`config.mk`:
```
export PLATFORM = ihp-sg13g2
export DESIGN_NAME = demux4_rr_dist_flat
export DESIGN_NICKNAME = d
export VERILOG_FILES = /design/src/rtl/demux4_rr_dist_if.sv /design/src/rtl/demux4_rr_dist.sv /design/src/flat_wrapper.sv
export SDC_FILE = /design/constraint.sdc
export NUM_CORES = 1
export LEC_CHECK = 0
export ABC_AREA = 1
export BUFFER_PORTS_ARGS = -buffer_cell sg13g2_buf_1
export CORE_AREA = 24 24 87 90
export CTS_CLUSTER_DIAMETER = 40
export DETAILED_ROUTE_END_ITERATION = 16
export DIE_AREA = 0 0 111 114
export PLACE_DENSITY = 0.65
export SLEW_MARGIN = 20
export SYNTH_ARGS = -nofsm -noshare
export SYNTH_HDL_FRONTEND = slang
export SYNTH_SLANG_ARGS = --single-unit
```
`constraint.sdc`:
```
create_clock -name i_clk -period 0.9 [get_ports i_clk]
set_input_delay 0.045 -clock i_clk [delete_from_list [all_inputs] [get_ports i_clk]]
set_output_delay 0.045 -clock i_clk [all_outputs]
set_load 0.05 [all_outputs]
```
`src/rtl/demux4_rr_dist_if.sv`:
```
// demux4_rr_dist_if: stream-side and lane-side signals of the 1-to-4
// round-robin distributor. Signal names follow the distributor's own view
// (i_* flow into it, o_* flow out of it).
//   slave  : the distributor itself
//   master : the surrounding environment (upstream source + downstream lanes)
interface demux4_rr_dist_if #(
    parameter int WIDTH = 8
);
    logic             i_valid;
    logic [WIDTH-1:0] i_data;
    logic             o_ready;
    logic [3:0]       o_valid;
    logic [WIDTH-1:0] o_data;
    logic [3:0]       i_ready;
    logic [1:0]       o_lane;
    logic             o_busy;

    modport slave (
        input  i_valid, i_data, i_ready,
        output o_ready, o_valid, o_data, o_lane, o_busy
    );

    modport master (
        output i_valid, i_data, i_ready,
        input  o_ready, o_valid, o_data, o_lane, o_busy
    );
endinterface

```
`src/rtl/demux4_rr_dist.sv`:
```
// demux4_rr_dist: round-robin 1-to-4 stream distributor.
// One holding register between the input and four lanes; each word goes to
// the lane selected by a 2-bit pointer that advances 0,1,2,3,0,... after
// every lane transfer. Latency one cycle, one word per cycle sustained.
// Optional feature macro: DEMUX4_SKIP_BUSY_EN -- when the target lane is
// stalled and another lane is ready, retarget the held word to the first
// ready lane after the pointer (no transfer in that cycle).
module demux4_rr_dist #(
    parameter int WIDTH = 8
) (
    input  logic              i_clk,
    input  logic              i_rst,
    demux4_rr_dist_if.slave   bus
);

    typedef enum logic {
        EMPTY = 1'b0,
        FULL  = 1'b1
    } hold_e;

    hold_e            state_q, state_d;
    logic [1:0]       ptr_q,   ptr_d;
    logic [WIDTH-1:0] data_q,  data_d;

    logic lane_fire;
    logic in_fire;

    // Handshake qualifiers; o_ready passes i_ready[ptr] straight through so
    // a full register can be refilled in the same cycle it drains.
    assign lane_fire   = (state_q == FULL) && bus.i_ready[ptr_q];
    assign bus.o_ready = !i_rst && ((state_q == EMPTY) || lane_fire);
    assign in_fire     = bus.i_valid && bus.o_ready;

    assign bus.o_valid = (state_q == FULL) ? (4'b0001 << ptr_q) : 4'b0000;
    assign bus.o_data  = data_q;
    assign bus.o_lane  = ptr_q;
    assign bus.o_busy  = (state_q == FULL);

`ifdef DEMUX4_SKIP_BUSY_EN
    logic [1:0] skip_lane;
    logic       skip_hit;
    logic [1:0] cand;

    // First ready lane in cyclic order after ptr; scanning the farthest
    // offset first lets the nearest hit overwrite it.
    always_comb begin
        skip_lane = ptr_q;
        skip_hit  = 1'b0;
        cand      = ptr_q;
        for (int k = 3; k >= 1; k--) begin
            cand = ptr_q + k[1:0];
            if (bus.i_ready[cand]) begin
                skip_lane = cand;
                skip_hit  = 1'b1;
            end
        end
    end
`endif

    // Next-state: pointer advance/retarget, data load, holding flag.
    always_comb begin
        // NOTE: every signal gets its hold value first so no path leaves it
        // unassigned; otherwise synthesis infers a latch.
        state_d = state_q;
        ptr_d   = ptr_q;
        data_d  = data_q;

        if (lane_fire) begin
            ptr_d = ptr_q + 2'd1;
        end
`ifdef DEMUX4_SKIP_BUSY_EN
        else if ((state_q == FULL) && skip_hit) begin
            ptr_d = skip_lane;
        end
`endif

        if (in_fire) begin
            data_d  = bus.i_data;
            state_d = FULL;
        end else if (lane_fire) begin
            state_d = EMPTY;
        end
    end

    // State register with synchronous reset.
    always_ff @(posedge i_clk) begin
        if (i_rst) begin
            state_q <= EMPTY;
            ptr_q   <= 2'd0;
            // NOTE: the data register is reset too, because o_data is
            // visible while empty and must read zero after reset.
            data_q  <= '0;
        end else begin
            // NOTE: non-blocking assignments so every register samples the
            // pre-edge values regardless of statement order.
            state_q <= state_d;
            ptr_q   <= ptr_d;
            data_q  <= data_d;
        end
    end

endmodule
```
`src/flat_wrapper.sv`:
```
// flat-port wrapper written by rule: the top's interface ports become plain ports
module demux4_rr_dist_flat 
#(
    parameter int WIDTH = 8
)
  (i_clk, i_rst, bus_i_valid, bus_i_data, bus_i_ready, bus_o_ready, bus_o_valid, bus_o_data, bus_o_lane, bus_o_busy);
  demux4_rr_dist_if #(.WIDTH(WIDTH)) bus_i ();
  input  logic i_clk;
  input  logic i_rst;
  input wire logic [$bits(bus_i.i_valid)-1:0] bus_i_valid;
  input wire logic [$bits(bus_i.i_data)-1:0] bus_i_data;
  input wire logic [$bits(bus_i.i_ready)-1:0] bus_i_ready;
  output wire logic [$bits(bus_i.o_ready)-1:0] bus_o_ready;
  output wire logic [$bits(bus_i.o_valid)-1:0] bus_o_valid;
  output wire logic [$bits(bus_i.o_data)-1:0] bus_o_data;
  output wire logic [$bits(bus_i.o_lane)-1:0] bus_o_lane;
  output wire logic [$bits(bus_i.o_busy)-1:0] bus_o_busy;
  assign bus_i.i_valid = bus_i_valid;
  assign bus_i.i_data = bus_i_data;
  assign bus_i.i_ready = bus_i_ready;
  assign bus_o_ready = bus_i.o_ready;
  assign bus_o_valid = bus_i.o_valid;
  assign bus_o_data = bus_i.o_data;
  assign bus_o_lane = bus_i.o_lane;
  assign bus_o_busy = bus_i.o_busy;
  demux4_rr_dist #(.WIDTH(WIDTH)) u_core (.i_clk(i_clk), .i_rst(i_rst), .bus(bus_i));
endmodule
```
# Word level (Yosys, flattened, before mapping)
# Index checks and enable logic that the tools add are counted.
# word_totals
register_bits	11
in_bits	15
output_inout_bits	16
wordCells	18
# op_classes
n_addsub	1
order_cmp	1
n_shift	1
mux	5
bitwise_logic	1
n_reduce_logical	6
# op_table
operator	count
$mux 4	1
$shl 1x2->4 const A	1
$logic_and 1x1->1	3
$lt 2x3->1 const B	1
$mux 1	3
$add 2x1->2 const B	1
$bmux 1 s2	1
$reduce_bool 2->1	1
$logic_not 1->1	1
$logic_or 1x1->1	1
$not 1->1	1

# Depth between registers and ports, before layout
# Gate-level depths: netlist of the first run.
# depth
ltp_word	7
mapped_depth	9
depth_no_buf	8

# Worst setup path after synthesis of the first run
# OpenSTA, ideal clock, no wires.
# synth_path
path_kind	register to register
from	register u_core.ptr_q[0], in the netlist u_core.bus.o_lane[0]
to	register u_core.data_q[0], in the netlist u_core.bus.o_data[0]
setup_ns	0.120
t_arrival_ns	1.029
required_time_ns	0.780
setup_slack_ns	-0.249
stages_incl_launch_ff	10
n_path_buf	1
synth_period_minus_slack_ns	1.149
cell_sequence	dfrbpq_1 > inv_4 > nand3_1 > nand2_2 > nor2_2 > nand2_2 > nand3_1 > buf_4 > nand2_2 > nand2_2
# synth_between
elab_chain_cells	6
# synth_rtl
item	line_no	rtl
start: declaration	demux4_rr_dist.sv:22	logic [1:0] ptr_q, ptr_d;
start signal: assignment	demux4_rr_dist.sv:97	ptr_q <= ptr_d;
$bmux 1 s2	demux4_rr_dist.sv:30	assign lane_fire = (state_q == FULL) && bus.i_ready[ptr_q];
$mux 1 (not written as such)	demux4_rr_dist.sv:30	
$logic_and 1x1->1	demux4_rr_dist.sv:30	
$logic_or 1x1->1	demux4_rr_dist.sv:31	assign bus.o_ready = !i_rst && ((state_q == EMPTY) || lane_fire);
$logic_and 1x1->1	demux4_rr_dist.sv:31	
$logic_and 1x1->1	demux4_rr_dist.sv:32	assign in_fire = bus.i_valid && bus.o_ready;
end signal: assignment	demux4_rr_dist.sv:98	data_q <= data_d;
end: declaration	demux4_rr_dist.sv:23	logic [WIDTH-1:0] data_q, data_d;
# No other way between the ends. The select of a mux whose other input is x is not followed.
# A chain may end at the register's enable or synchronous reset.

# Worst setup path in the final report of the first run
# layout_path
from	register u_core.ptr_q[0], in the netlist u_core.bus.o_lane[0]
to	output port bus_o_ready
# layout_between
elab_chain_cells	5
# layout_rtl
item	line_no	rtl
$bmux 1 s2	demux4_rr_dist.sv:30	
$mux 1 (not written as such)	demux4_rr_dist.sv:30	
$logic_and 1x1->1	demux4_rr_dist.sv:30	
$logic_or 1x1->1	demux4_rr_dist.sv:31	
$logic_and 1x1->1	demux4_rr_dist.sv:31	
end: declaration	flat_wrapper.sv:13	output wire logic [$bits(bus_i.o_ready)-1:0] bus_o_ready;
# No other way between the ends. The select of a mux whose other input is x is not followed.

==> summary by stage, run 1 <==
Drt
The Metal2 layer wirelength in the final routing is around 1.4 mm. Detailed routing inserted a total of 651 vias. The length of routed Metal4 wiring is 14 um. Summed over all layers, the routed wires come to around 2.9 mm. The post-detailed-route DRC marker count is 0.

The number of vias per cell is 4.79. Before antenna repair, the detailed router went through 4 iterations. After detailed routing, the average wire length per cell comes to 21.0 um.

The first routing iteration left 47 violations. The number of nets with antenna violations after detailed routing is 0. The sum of Metal3 wire segment lengths after detailed routing is 1.48 mm.

Status
The flow ran to the end, but the final reports show violations. The final reports fail on negative setup slack.

Yosys
The synthesized netlist cell count is 77. Each instance of the synthesized netlist takes up on average 15.2 um2. The portion of netlist area occupied by mux cells is 0. Of the synthesized area, sequential elements account for 0.462. The count of yosys warnings during synthesis is 1. The post-synthesis compound-gate area fraction came to 0.0233.

Of the total synthesized cell area, the portion taken by AND, OR, NAND and NOR gates is 0.446. Synthesis instantiated 18 different standard cells from the library. The mapped netlist covers 1170 um2. After synthesis, the largest family of logic cells by area is simple AND/OR/NAND/NOR gates. Counting flops and latches in the post-synthesis netlist gives 11. Of the total synthesized cell area, the portion taken by XOR and XNOR cells is 0.

Setup path
Measured in cells, the most critical reg-to-reg path has a length of 9. The path type of the worst setup path is flip-flop to primary output. In this run the number of cells on the critical path is 7. The reg-to-reg critical path startpoint is u_core.bus.o_lane[0].

The critical register-to-register path endpoint is u_core.bus.o_data[4]. At the worst endpoint, the arrival time is ~900 ps. The cell with the largest stage delay on the worst path is dfrbpq_2.

The type of element launching the critical path is a flip-flop. The endpoint required time on the critical path is 850 ps. The top fanout value on the critical path is 7.

The register-to-register setup slack is -20 ps. The stage delay of the slowest cell on the critical path is approximately 250 ps. The critical path goes through inv_4, nand3_1, nand2_2, nor2_2, buf_2, a21oi_2, buf_8. Grouping stages by cell kind, the critical path spends the most delay in flip-flops.

The kind of capture point of the worst setup path is a primary output. The number of buffers and inverters on the critical path is 3.

Global route
After global routing the overflow that remains totals 0. The number of global-route vias before repair is roughly 740. The first global-routing pass estimated about 4.5 mm of wire.

The number of antenna violations at the first check in global routing is 0. The pin count of the biggest net entering global routing is 9. Across every metal layer, demand over resource in global routing totals 0.0330.

Min path
The worst hold path passes through 3 cells. The worst hold path endpoint is u_core.bus.o_data[6]. The startpoint identified for the worst hold timing path is bus_i_data[6]. In this run the worst hold path is classified as input port to flip-flop.

Timing
The number of endpoints with negative hold slack in the final report is 0. The count of final max-slew check failures is 0. The minimum clock period after layout is approximately 950 ps. The maximum achievable frequency is 1060 MHz. Dividing the final minimum period by the clock period gives 1.05. Setup violations remaining at the end of the flow were counted as 11. The max-fanout violation count is 0. The slew at the pin with the worst max-slew slack is 235 ps. The final critical-path setup slack is -46.5 ps. After routing, the total negative slack on setup checks comes to -203 ps. Setup repair after global routing could not meet its margin everywhere.

The worst pin sits at a relative slew slack of 0.906. For the final database, setup skew stands at ~1.3 ps.

Floorplanning
The initial cell density of the core is 0.307. The floorplan has 16 rows. The top-level port count is 31. The flow inserted 0 tap cells. The chip width is approximately 110 um.

The die footprint is roughly 13000 um2. The placeable core region is 3800 um2. The height of the chip is 114 um.

Final layout
The area taken by flip-flops and latches is 544 um2. Excluding fillers, the count of instances in the completed layout stands at 136. The utilization after layout is 0.447.

The multi-input combinational cells in the finished layout cover a total of 568 um2. The filler cells instantiated in the layout total 262. The repair_antennas step left the layout with diodes totalling 0. The area added between synthesis and finish is 45.7%. The final layout contains 152 nets. Of the cells placed in the final design, the portion with a size suffix greater than 1 is 0.316.

Run
The tool flagged a number of max-cap violations equal to 0.

Power
The share of total power dissipated in sequential elements is 0.632. The net switching share of the total power is 0.242. The peak supply drop is 5.96 mV.

Cell internal power was estimated by the tool at between 0.0008 and 0.0009 W. Dividing total power by cell area gives a power density of 664 nW/um2. The switching power of the nets is approximately 0.00027 W. The share of total power dissipated in combinational logic is 0.212. The leakage component of the power is around 140 nW. Of the total power, the clock network draws 0.156.

Clock tree
The number of clock buffers added by TritonCTS is 3. In this run the deepest clock path goes through 2 buffers. The number of clock sinks is 11. The CTS root buffer is buf_2. The CTS tree is done. CTS built an H-tree with a depth of 1. The clock latency of the later-clocked register in the worst-skew pair is 170 ps. The clock-pin slew of the registers on the worst-case setup and hold paths is 70 ps. Hold repair after CTS inserted 0 buffers.

Place
The number of port buffers is 30. In this run, placement finished with an instance count of between 100 and 150. The placed wire-length estimate after detailed placement is 2.34 mm. The final weighted congestion in routability-driven placement is roughly 0.55.
## cells in the mapped netlist
master,number,area [um2]
nand3_1,4,36.3
nand2b_1,1,9.07
nor2_2,1,10.9
inv_1,3,16.3
buf_1,1,7.26
buf_4,1,14.5
inv_2,2,14.5
nor3_1,6,54.4
nor2b_1,8,72.6
dfrbpq_1,11,539
nand2_2,19,207
tiehi,1,7.26
nor2_1,4,29.0
inv_4,1,10.9
nand4_1,8,87.1
buf_2,1,9.07
a21oi_1,3,27.2
nand2_1,2,14.5
## worst reg2reg max path: stages (launching register included)
cell and delay, ps:
dfrbpq_2 250, inv_4 40, nand3_1 50, nand2_2 60, nor2_2 80, nand2_2 80
nand3_1 70, buf_8 110, nand2_2 50, nand2_2 30
## per-stage QoR
| step | instance area [um2] | setup WS (ps) | total power, W | hold WS [ps] |
|---|---|---|---|---|
| 2_1_floorplan | 1240 | -149 | 0.000870 | 162 |
| 3_3_place_gp | 1540 | 7.86 | 0.000940 | 227 |
| 3_5_place_dp | 1540 | -28.0 | 0.000945 | 227 |
| 4_1_cts | 1670 | -45.7 | 0.00113 | 40.1 |
| 5_1_grt | 1700 | -115 | 0.00118 | 32.8 |
| 6_report | 1700 | -46.5 | 0.00113 | 47.2 |
## power groups by stage
| stage | registers (W) | logic (W) | clock network (W) |
|---|---|---|---|
| global route | 0.000713 | 0.000261 | 0.000208 |
| floorplan | 0.000776 | 0.0000942 | 0 |
| global placement | 0.000723 | 0.000217 | 0 |
| detailed placement | 0.000724 | 0.000221 | 0 |
| finish | 0.000713 | 0.000240 | 0.000176 |
| CTS | 0.000711 | 0.000237 | 0.000184 |
## registers in the layout (all words and copies together), names as in the netlist
signal             count
u_core.bus.o_busy      1
u_core.bus.o_data      8
u_core.bus.o_lane      2
## routing by layer
layer,global-route usage,vias to the layer above,part of all wire
Metal3,0.0591,4,0.52
Metal1,-,368,-
Metal4,0,0,0.0049
Metal2,0.0748,279,0.48
Metal5,0,-,0
## area by class of cell
cell class | count | share of cell area
inverter | 6 | 0.0256
tie | 11 | 0.0470
clock buffer | 3 | 0.0160
multi-input combinational | 56 | 0.334
clock inverter | 1 | 0.00320
timing repair buffer | 48 | 0.254
sequential | 11 | 0.320
## cell usage in the layout (no fill, tap or decap), drive strengths merged
master and n:
dfrbpq 11, nand4 8, nand2b 1, buf 51
a21oi 3, nor2 5, nor2b 8, inv 7
tiehi 11, nand3 4, nor3 6, nand2 21
## worst max path at each step
stage,start,slack (ps),end
after floorplan,u_core.bus.o_busy,-150,bus_o_valid[0]
after global placement,u_core.bus.o_lane[0],8,u_core.bus.o_data[2]
after detailed placement,u_core.bus.o_lane[0],-30,u_core.bus.o_lane[1]
after CTS,u_core.bus.o_lane[0],-50,bus_o_ready
after global routing,u_core.bus.o_lane[0],-120,u_core.bus.o_lane[1]
final,u_core.bus.o_lane[0],-50,bus_o_ready
## cell families (layout without fill, tap and decap cells)
| group | Yosys count | after routing |
|---|---|---|
| simple gates | 53 | 53 |
| flops | 11 | 11 |
| buf+inv | 9 | 58 |
| compound gates | 3 | 3 |
| other cells | 1 | 11 |
## timing repair
item                                    in CTS  in global routing
gates resized for setup                     10                  7
pin swaps                                    2                  3
endpoints found under the setup margin      14                 15
setup buffers                                7                  1
No activity file was read; power rests on OpenSTA's default activity.
==> run 2: changes to the inputs <==
--- a/config.mk
+++ b/config.mk
@@ -11,7 +11,9 @@
 export CTS_CLUSTER_DIAMETER = 40
 export DETAILED_ROUTE_END_ITERATION = 16
 export DIE_AREA = 0 0 111 114
+export GPL_TIMING_DRIVEN = 0
 export PLACE_DENSITY = 0.65
+export REMOVE_ABC_BUFFERS = 1
 export SLEW_MARGIN = 20
 export SYNTH_ARGS = -nofsm -noshare
 export SYNTH_HDL_FRONTEND = slang
==> summary by stage, run 2 (synthesis results as in run 1) <==
Min path
The startpoint of the most critical hold path is bus_i_data[3]. The cell count of the worst hold path is 3 (unchanged). The worst hold path endpoint is u_core.bus.o_data[3]. The class of the worst hold path is input port to flip-flop.

Setup path
The top fanout value on the critical path came to 8 (+1). For this design, the slowest cell found on the critical path is dfrbpq_2. The data arrival time at the worst-slack endpoint came to 1120 ps (+220 ps).

STA classifies the critical path endpoint as a flip-flop. The worst path buffer plus inverter count is 4 (+1). Grouping stages by cell kind, the critical path spends the most delay in simple AND/OR/NAND/NOR gates. The stage delay of the slowest cell on the critical path is 210 ps (-40 ps).

The number of cells on the worst reg-to-reg path was 11 (+2). The startpoint identified for the worst register-to-register timing path is u_core.bus.o_lane[0]. The register-to-register setup slack was -170 ps (-150 ps). The endpoint required time on the critical path was 950 ps (+100 ps). The cell repeated most along the worst path is nand2_2. The worst setup path is launched from a flip-flop. The signal on the critical path passes through buf_8, inv_4, nand3_1, nand2_2, nor2_2, nand2_2, buf_8, nand3_1, buf_4, nand2_2, nand2_2. The critical register-to-register path endpoint is u_core.bus.o_data[1].

The path type of the worst setup path is flip-flop to flip-flop.

Floorplanning
The placeable core region is 3800 um2 (unchanged). The initial cell density of the core is 0.307 (unchanged). The number of standard-cell rows in the floorplan came to 16 (unchanged).

The top-level port count was 31 (unchanged). The die footprint is 12700 um2 (unchanged). The number of tap cells inserted is 0 (unchanged). The chip width came to 111 um (unchanged). The height of the chip is 114 um (unchanged).

Timing
The final critical-path setup slack is -169 ps (-123 ps). The number of endpoints with negative hold slack in the final report is 0 (unchanged). Setup repair after global routing could not meet its margin everywhere. The minimum clock period after layout was 1070 ps (+123 ps). The max-fanout violation count is 0 (unchanged). The aggregate negative setup slack is -1540 ps (-1340 ps).

The max-slew headroom at the worst pin is 0.907 (about the same). The number of failing setup endpoints in the final timing report is 12 (+1). The slew at the pin with the worst max-slew slack is 233 ps (-1.56 ps).

The maximum achievable frequency is 935 MHz (-11%). The final critical-path share of the clock period is 1.19 (+0.136). The count of final max-slew check failures is 0 (unchanged). The maximum clock skew at final layout was 1.19 ps (-0.0653 ps).

Final layout
The flip-flop count of the largest register, all copies and words added is 8 (unchanged). The library cells used most frequently in the layout, excluding fill and tap cells, are buf_1 (38), nand2_2 (21), tiehi (11). The number of inserted diodes is 0 (unchanged). The utilization after layout is 0.469 (+0.0215).

Compared with the post-synthesis result, the final layout area differs by 52.7%. Leaving out fill and tap cells, the most frequent cell in the layout is buf_1. The final net count is 154 (+1.3%). The share of cells above drive strength 1 is 0.370 (+0.0534).

Place
The final weighted congestion in routability-driven placement was 0.558 (+1.2%). The placed wire-length estimate after detailed placement was 2.30 mm (-1.6%). The number of port buffers is 30 (unchanged).

Power
The leakage component of the power came to 134 nW (-0.97%). The ratio of total power to cell area is 642 nW/um2 (-3.2%). The peak supply drop came to 7.00 mV (+18%).

Global route
The number of antenna violations at the first check in global routing is 0 (unchanged). The pin count of the biggest net entering global routing was 9 (unchanged). The leftover overflow at the end of global routing is 0 (unchanged). The wire length of the first global-routing pass is 4.77 mm (+6.1%). The total global-route track usage was 0.0353 (+0.00222). The number of global-route vias before repair is 730 (-0.82%).

Drt
The routed via count is 662 (+1.7%). The sum of routed wire length over all layers is 3.06 mm (+7.3%). The detailed-route wire length per cell is 22.2 um (+5.8%).

The initial DRC count was 65 (+38%). The number of vias per cell is 4.80 (+0.22%). The detailed-routing iteration count for the pre-antenna-repair pass came to 4 (unchanged).

The number of nets with antenna violations after detailed routing is 0 (unchanged). The post-detailed-route DRC marker count came to 0 (unchanged).

Clock tree
The number of CTS-inserted buffers is 3 (unchanged). The number of H-tree levels is 1 (unchanged). The clock-pin slew of the registers on the worst-case setup and hold paths came to 70 ps (about the same).

The number of clock sinks is 11 (unchanged). The buffer depth of the longest clock path is 2 (unchanged). The CTS tree is done. The CTS root buffer is buf_2. The clock latency of the later-clocked register in the worst-skew pair came to 170 ps (about the same).

Status
The flow ran to the end, but the final reports show violations. The checks that failed: negative setup slack.

Run
The number of maximum-capacitance violations was 0 (unchanged).
run 2: through the flow:
step	setup slack (ps)	instances	total power, W	area [um2]	hold slack, ps
4_1_cts	-128	137	0.00115	1720	37.9
5_1_grt	-262	138	0.00120	1780	28.0
3_3_place_gp	-418	114	0.000915	1430	223
3_5_place_dp	-610	121	0.000926	1480	231
2_1_floorplan	-409	84	0.000860	1210	97.7
6_report	-169	138	0.00114	1780	50.7
run 2: layout make-up:
class / count / area (um2)
Fill cell: 247 / 2020
Multi-Input combinational cell: 56 / 593
Sequential cell: 11 / 544
Timing Repair Buffer: 50 / 488
Tie cell: 11 / 79.8
Inverter: 6 / 43.5
Clock buffer: 3 / 27.2
Clock inverter: 1 / 5.44
run 2: where the power goes:
part / switching (W) / internal, W
Clock: 0.000104 / 0.0000701
Combinational: 0.000164 / 0.0000962
Sequential: 0.0000118 / 0.000698
run 2: worst max-delay path by stage:
stage                               startpoint              endpoint  slack [ps]  cells past startpoint
after floorplan           u_core.bus.o_lane[0]  u_core.bus.o_data[0]        -410                      7
after global placement    u_core.bus.o_lane[0]  u_core.bus.o_data[2]        -420                      7
after detailed placement  u_core.bus.o_lane[0]  u_core.bus.o_data[0]        -610                      9
after CTS                 u_core.bus.o_lane[1]  u_core.bus.o_data[1]        -130                     11
after global routing      u_core.bus.o_lane[0]  u_core.bus.o_data[6]        -260                     11
final                     u_core.bus.o_lane[0]  u_core.bus.o_data[1]        -170                     11
run 2: worst register-to-register path, stage by stage (launching register included):
cell,delay (ps)
dfrbpq_2,210
buf_8,80
inv_4,30
nand3_1,40
nand2_2,60
nor2_2,90
nand2_2,90
buf_8,90
nand3_1,60
buf_4,130
nand2_2,50
nand2_2,30
run 2: repair_timing:
action / CTS / global route
pin swaps: 4 / 4
cloned: 0 / 0
endpoints found under the setup margin: 16 / 15
hold buffers: 0 / 0
gates resized for setup: 25 / 10
setup buffers: 12 / 3
run 2: per-layer routing:
layer   track usage  wire [um]
Metal4            0         16
Metal5            0          0
Metal3       0.0625       1500
Metal2       0.0806       1550
==> run 3: changes to the inputs <==
--- a/config.mk
+++ b/config.mk
@@ -12,7 +12,7 @@
 export DETAILED_ROUTE_END_ITERATION = 16
 export DIE_AREA = 0 0 111 114
 export GPL_TIMING_DRIVEN = 0
-export PLACE_DENSITY = 0.65
+export PLACE_DENSITY = 0.63
 export REMOVE_ABC_BUFFERS = 1
 export SLEW_MARGIN = 20
 export SYNTH_ARGS = -nofsm -noshare
==> constraint.sdc (replaced) <==
create_clock -name i_clk -period 1.3 [get_ports i_clk]
set_input_delay 0.065 -clock i_clk [delete_from_list [all_inputs] [get_ports i_clk]]
set_output_delay 0.065 -clock i_clk [all_outputs]
set_load 0.05 [all_outputs]
==> summary by stage, run 3 (synthesis results as in run 1) <==
Status
The run finished with clean final reports.

Clock tree
The buffer depth of the longest clock path is 2 (unchanged). The number of CTS-inserted buffers is 3 (unchanged). The CTS tree is done. The clock-pin slew of the registers on the worst-case setup and hold paths is 70 ps (about the same). The clock latency of the later-clocked register in the worst-skew pair came to 170 ps (about the same).

The number of H-tree levels is 1 (unchanged). The tree is rooted in a buf_2. The number of buffers inserted by hold repair at cts is 0 (unchanged). The number of clock sinks is 11 (unchanged).

Global route
The leftover overflow at the end of global routing is 0 (unchanged). The wire length of the first global-routing pass is 4.33 mm (-9.1%). The total global-route track usage is 0.0322 (-0.00304). The number of antenna violations at the first check in global routing was 0 (unchanged). The number of global-route vias before repair was 694 (-4.9%). The pin count of the biggest net entering global routing was 9 (unchanged).

Final layout
The share of cells above drive strength 1 was 0.236 (-0.133). The number of inserted diodes was 0 (unchanged). The area taken by multi-input logic gates is 548 um2 (-7.6%). The final design area excluding fillers is 1540 um2 (-14%). Leaving out fill and tap cells, the most frequent cells in the layout are buf_1 (35), nand2_2 (19), dfrbpq_1 (11), tiehi (11).

Leaving out fill and tap cells, the most frequent cell in the layout is buf_1. The flip-flop count of the largest register, all copies and words added is 8 (unchanged). The final net count is 143 (-7.1%). The fill cell total of the finished layout came to 269 (+8.9%). The area taken by flip-flops and latches was 539 um2 (-1.0%). The area added between synthesis and finish is 31.7%.

Power
The ratio of total power to cell area is 493 nW/um2 (-23%). The peak supply drop is 4.62 mV (-34%). The leakage component of the power is 143 nW (+7.3%).

Setup path
The register-to-register setup slack came to 110 ps (+280 ps). The type of element launching the critical path is a flip-flop. The data arrival time at the worst-slack endpoint is 1240 ps (+120 ps).

The endpoint required time on the critical path came to 1350 ps (+400 ps). The cell repeated most along the worst path is nand2_2. The critical path is of the flip-flop to flip-flop type. The top fanout value on the critical path came to 8 (unchanged).

The signal on the critical path passes through buf_2, inv_2, nand3_1, nand2_2, nor2_2, nand2_2, buf_2, nand3_1, buf_4, nand2_2, nand2_2. The stage delay of the slowest cell on the critical path is 200 ps (about the same). The kind of capture point of the worst setup path is a flip-flop.

On the critical path, the stage with the largest delay is an instance of dfrbpq_1.

Timing
The aggregate negative setup slack is 0 ps (+1540 ps). The count of final max-slew check failures is 0 (unchanged). The maximum clock skew at final layout is 11.1 ps (+9.88 ps). The number of failing setup endpoints in the final timing report is 0 (-12). The max-slew headroom at the worst pin was 0.907 (about the same). The final critical-path share of the clock period is 0.915 (-0.273). The maximum achievable frequency came to 841 MHz (-10%). The max-fanout violation count is 0 (unchanged). The number of endpoints with negative hold slack in the final report is 0 (unchanged). The minimum clock period after layout is 1190 ps (+120 ps).

The minimum hold slack is 62.5 ps (+11.8 ps). The slew at the pin with the worst max-slew slack is 232 ps (-0.811 ps).

Floorplanning
The initial cell density of the core is 0.307 (unchanged). The placeable core region is 3800 um2 (unchanged). The number of tap cells inserted is 0 (unchanged). The chip width came to 111 um (unchanged). The height of the chip is 114 um (unchanged).

The top-level port count is 31 (unchanged). The number of standard-cell rows in the floorplan is 16 (unchanged). The die footprint came to 12700 um2 (unchanged).

Drt
The detailed-routing iteration count for the pre-antenna-repair pass is 4 (unchanged). The post-detailed-route DRC marker count is 0 (unchanged). The initial DRC count is 37 (-43%). The sum of routed wire length over all layers is 2.71 mm (-11%). The routed via count came to 639 (-3.5%). The number of nets with antenna violations after detailed routing came to 0 (unchanged). The detailed-route wire length per cell is 21.4 um (-3.6%). The number of vias per cell was 5.03 (+4.9%).

Min path
The class of the worst hold path is input port to flip-flop.

Run
The number of maximum-capacitance violations is 0 (unchanged).

Place
The number of port buffers came to 30 (unchanged). The placed cell area is 1480 um2 (unchanged). The placed wire-length estimate after detailed placement is 2.31 mm (+0.47%). The final weighted congestion in routability-driven placement is 0.556 (-0.23%).
==> run 3: timing repair <==
item                                    in CTS  in global routing
resized for setup                            0                  3
setup buffers                                2                  0
endpoints found under the hold margin        0                  0
endpoints found under the setup margin       8                  8
==> run 3: layout make-up <==
class / count / area share
Inverter: 6 / 0.0272
Multi-Input combinational cell: 56 / 0.357
Clock buffer: 3 / 0.0177
Tie cell: 11 / 0.0519
Timing Repair Buffer: 39 / 0.192
Sequential cell: 11 / 0.351
Clock inverter: 1 / 0.00354
==> run 3: path summary, 6_finish.rpt <==
path,startpoint,endpoint,cells past startpoint
hold reg to reg,u_core.bus.o_data[4],u_core.bus.o_data[4],3
hold / removal,bus_i_data[5],u_core.bus.o_data[5],3
setup / recovery,u_core.bus.o_lane[1],u_core.bus.o_data[6],11
setup reg to reg,u_core.bus.o_lane[1],u_core.bus.o_data[6],11
==> run 3: metal layers <==
layer	vias to the layer above	wire length (um)	global-route usage	share of wire
Metal5	-	0	0	0
Metal1	352	-	-	-
Metal2	278	1210	0.0721	0.45
Metal3	9	1480	0.0583	0.54
Metal4	0	28	0	0.010
==> run 3: critical path, delay by kind of cell (launching register included) <==
| family | cells | cell delay, ps |
|---|---|---|
| and+or+nand+nor | 7 | 440 |
| buffers and inverters | 4 | 420 |
| DFF | 1 | 200 |
==> run 3: where the power goes <==
part / internal [W] / switching, W
Clock: 0.0000486 / 0.0000741
Combinational: 0.0000441 / 0.000102
Sequential: 0.000481 / 0.00000685
Total: 0.000574 / 0.000183
==> run 3: per-stage QoR <==
step | setup slack [ps] | cells | total power [W] | util
global route | -0.486 | 127 | 0.000793 | 0.404
floorplan | -8.90 | 84 | 0.000595 | -
CTS | 16.3 | 127 | 0.000764 | 0.403
finish | 110 | 127 | 0.000757 | 0.404
detailed placement | -218 | 121 | 0.000641 | 0.388
global placement | -25.0 | 114 | 0.000634 | 0.375
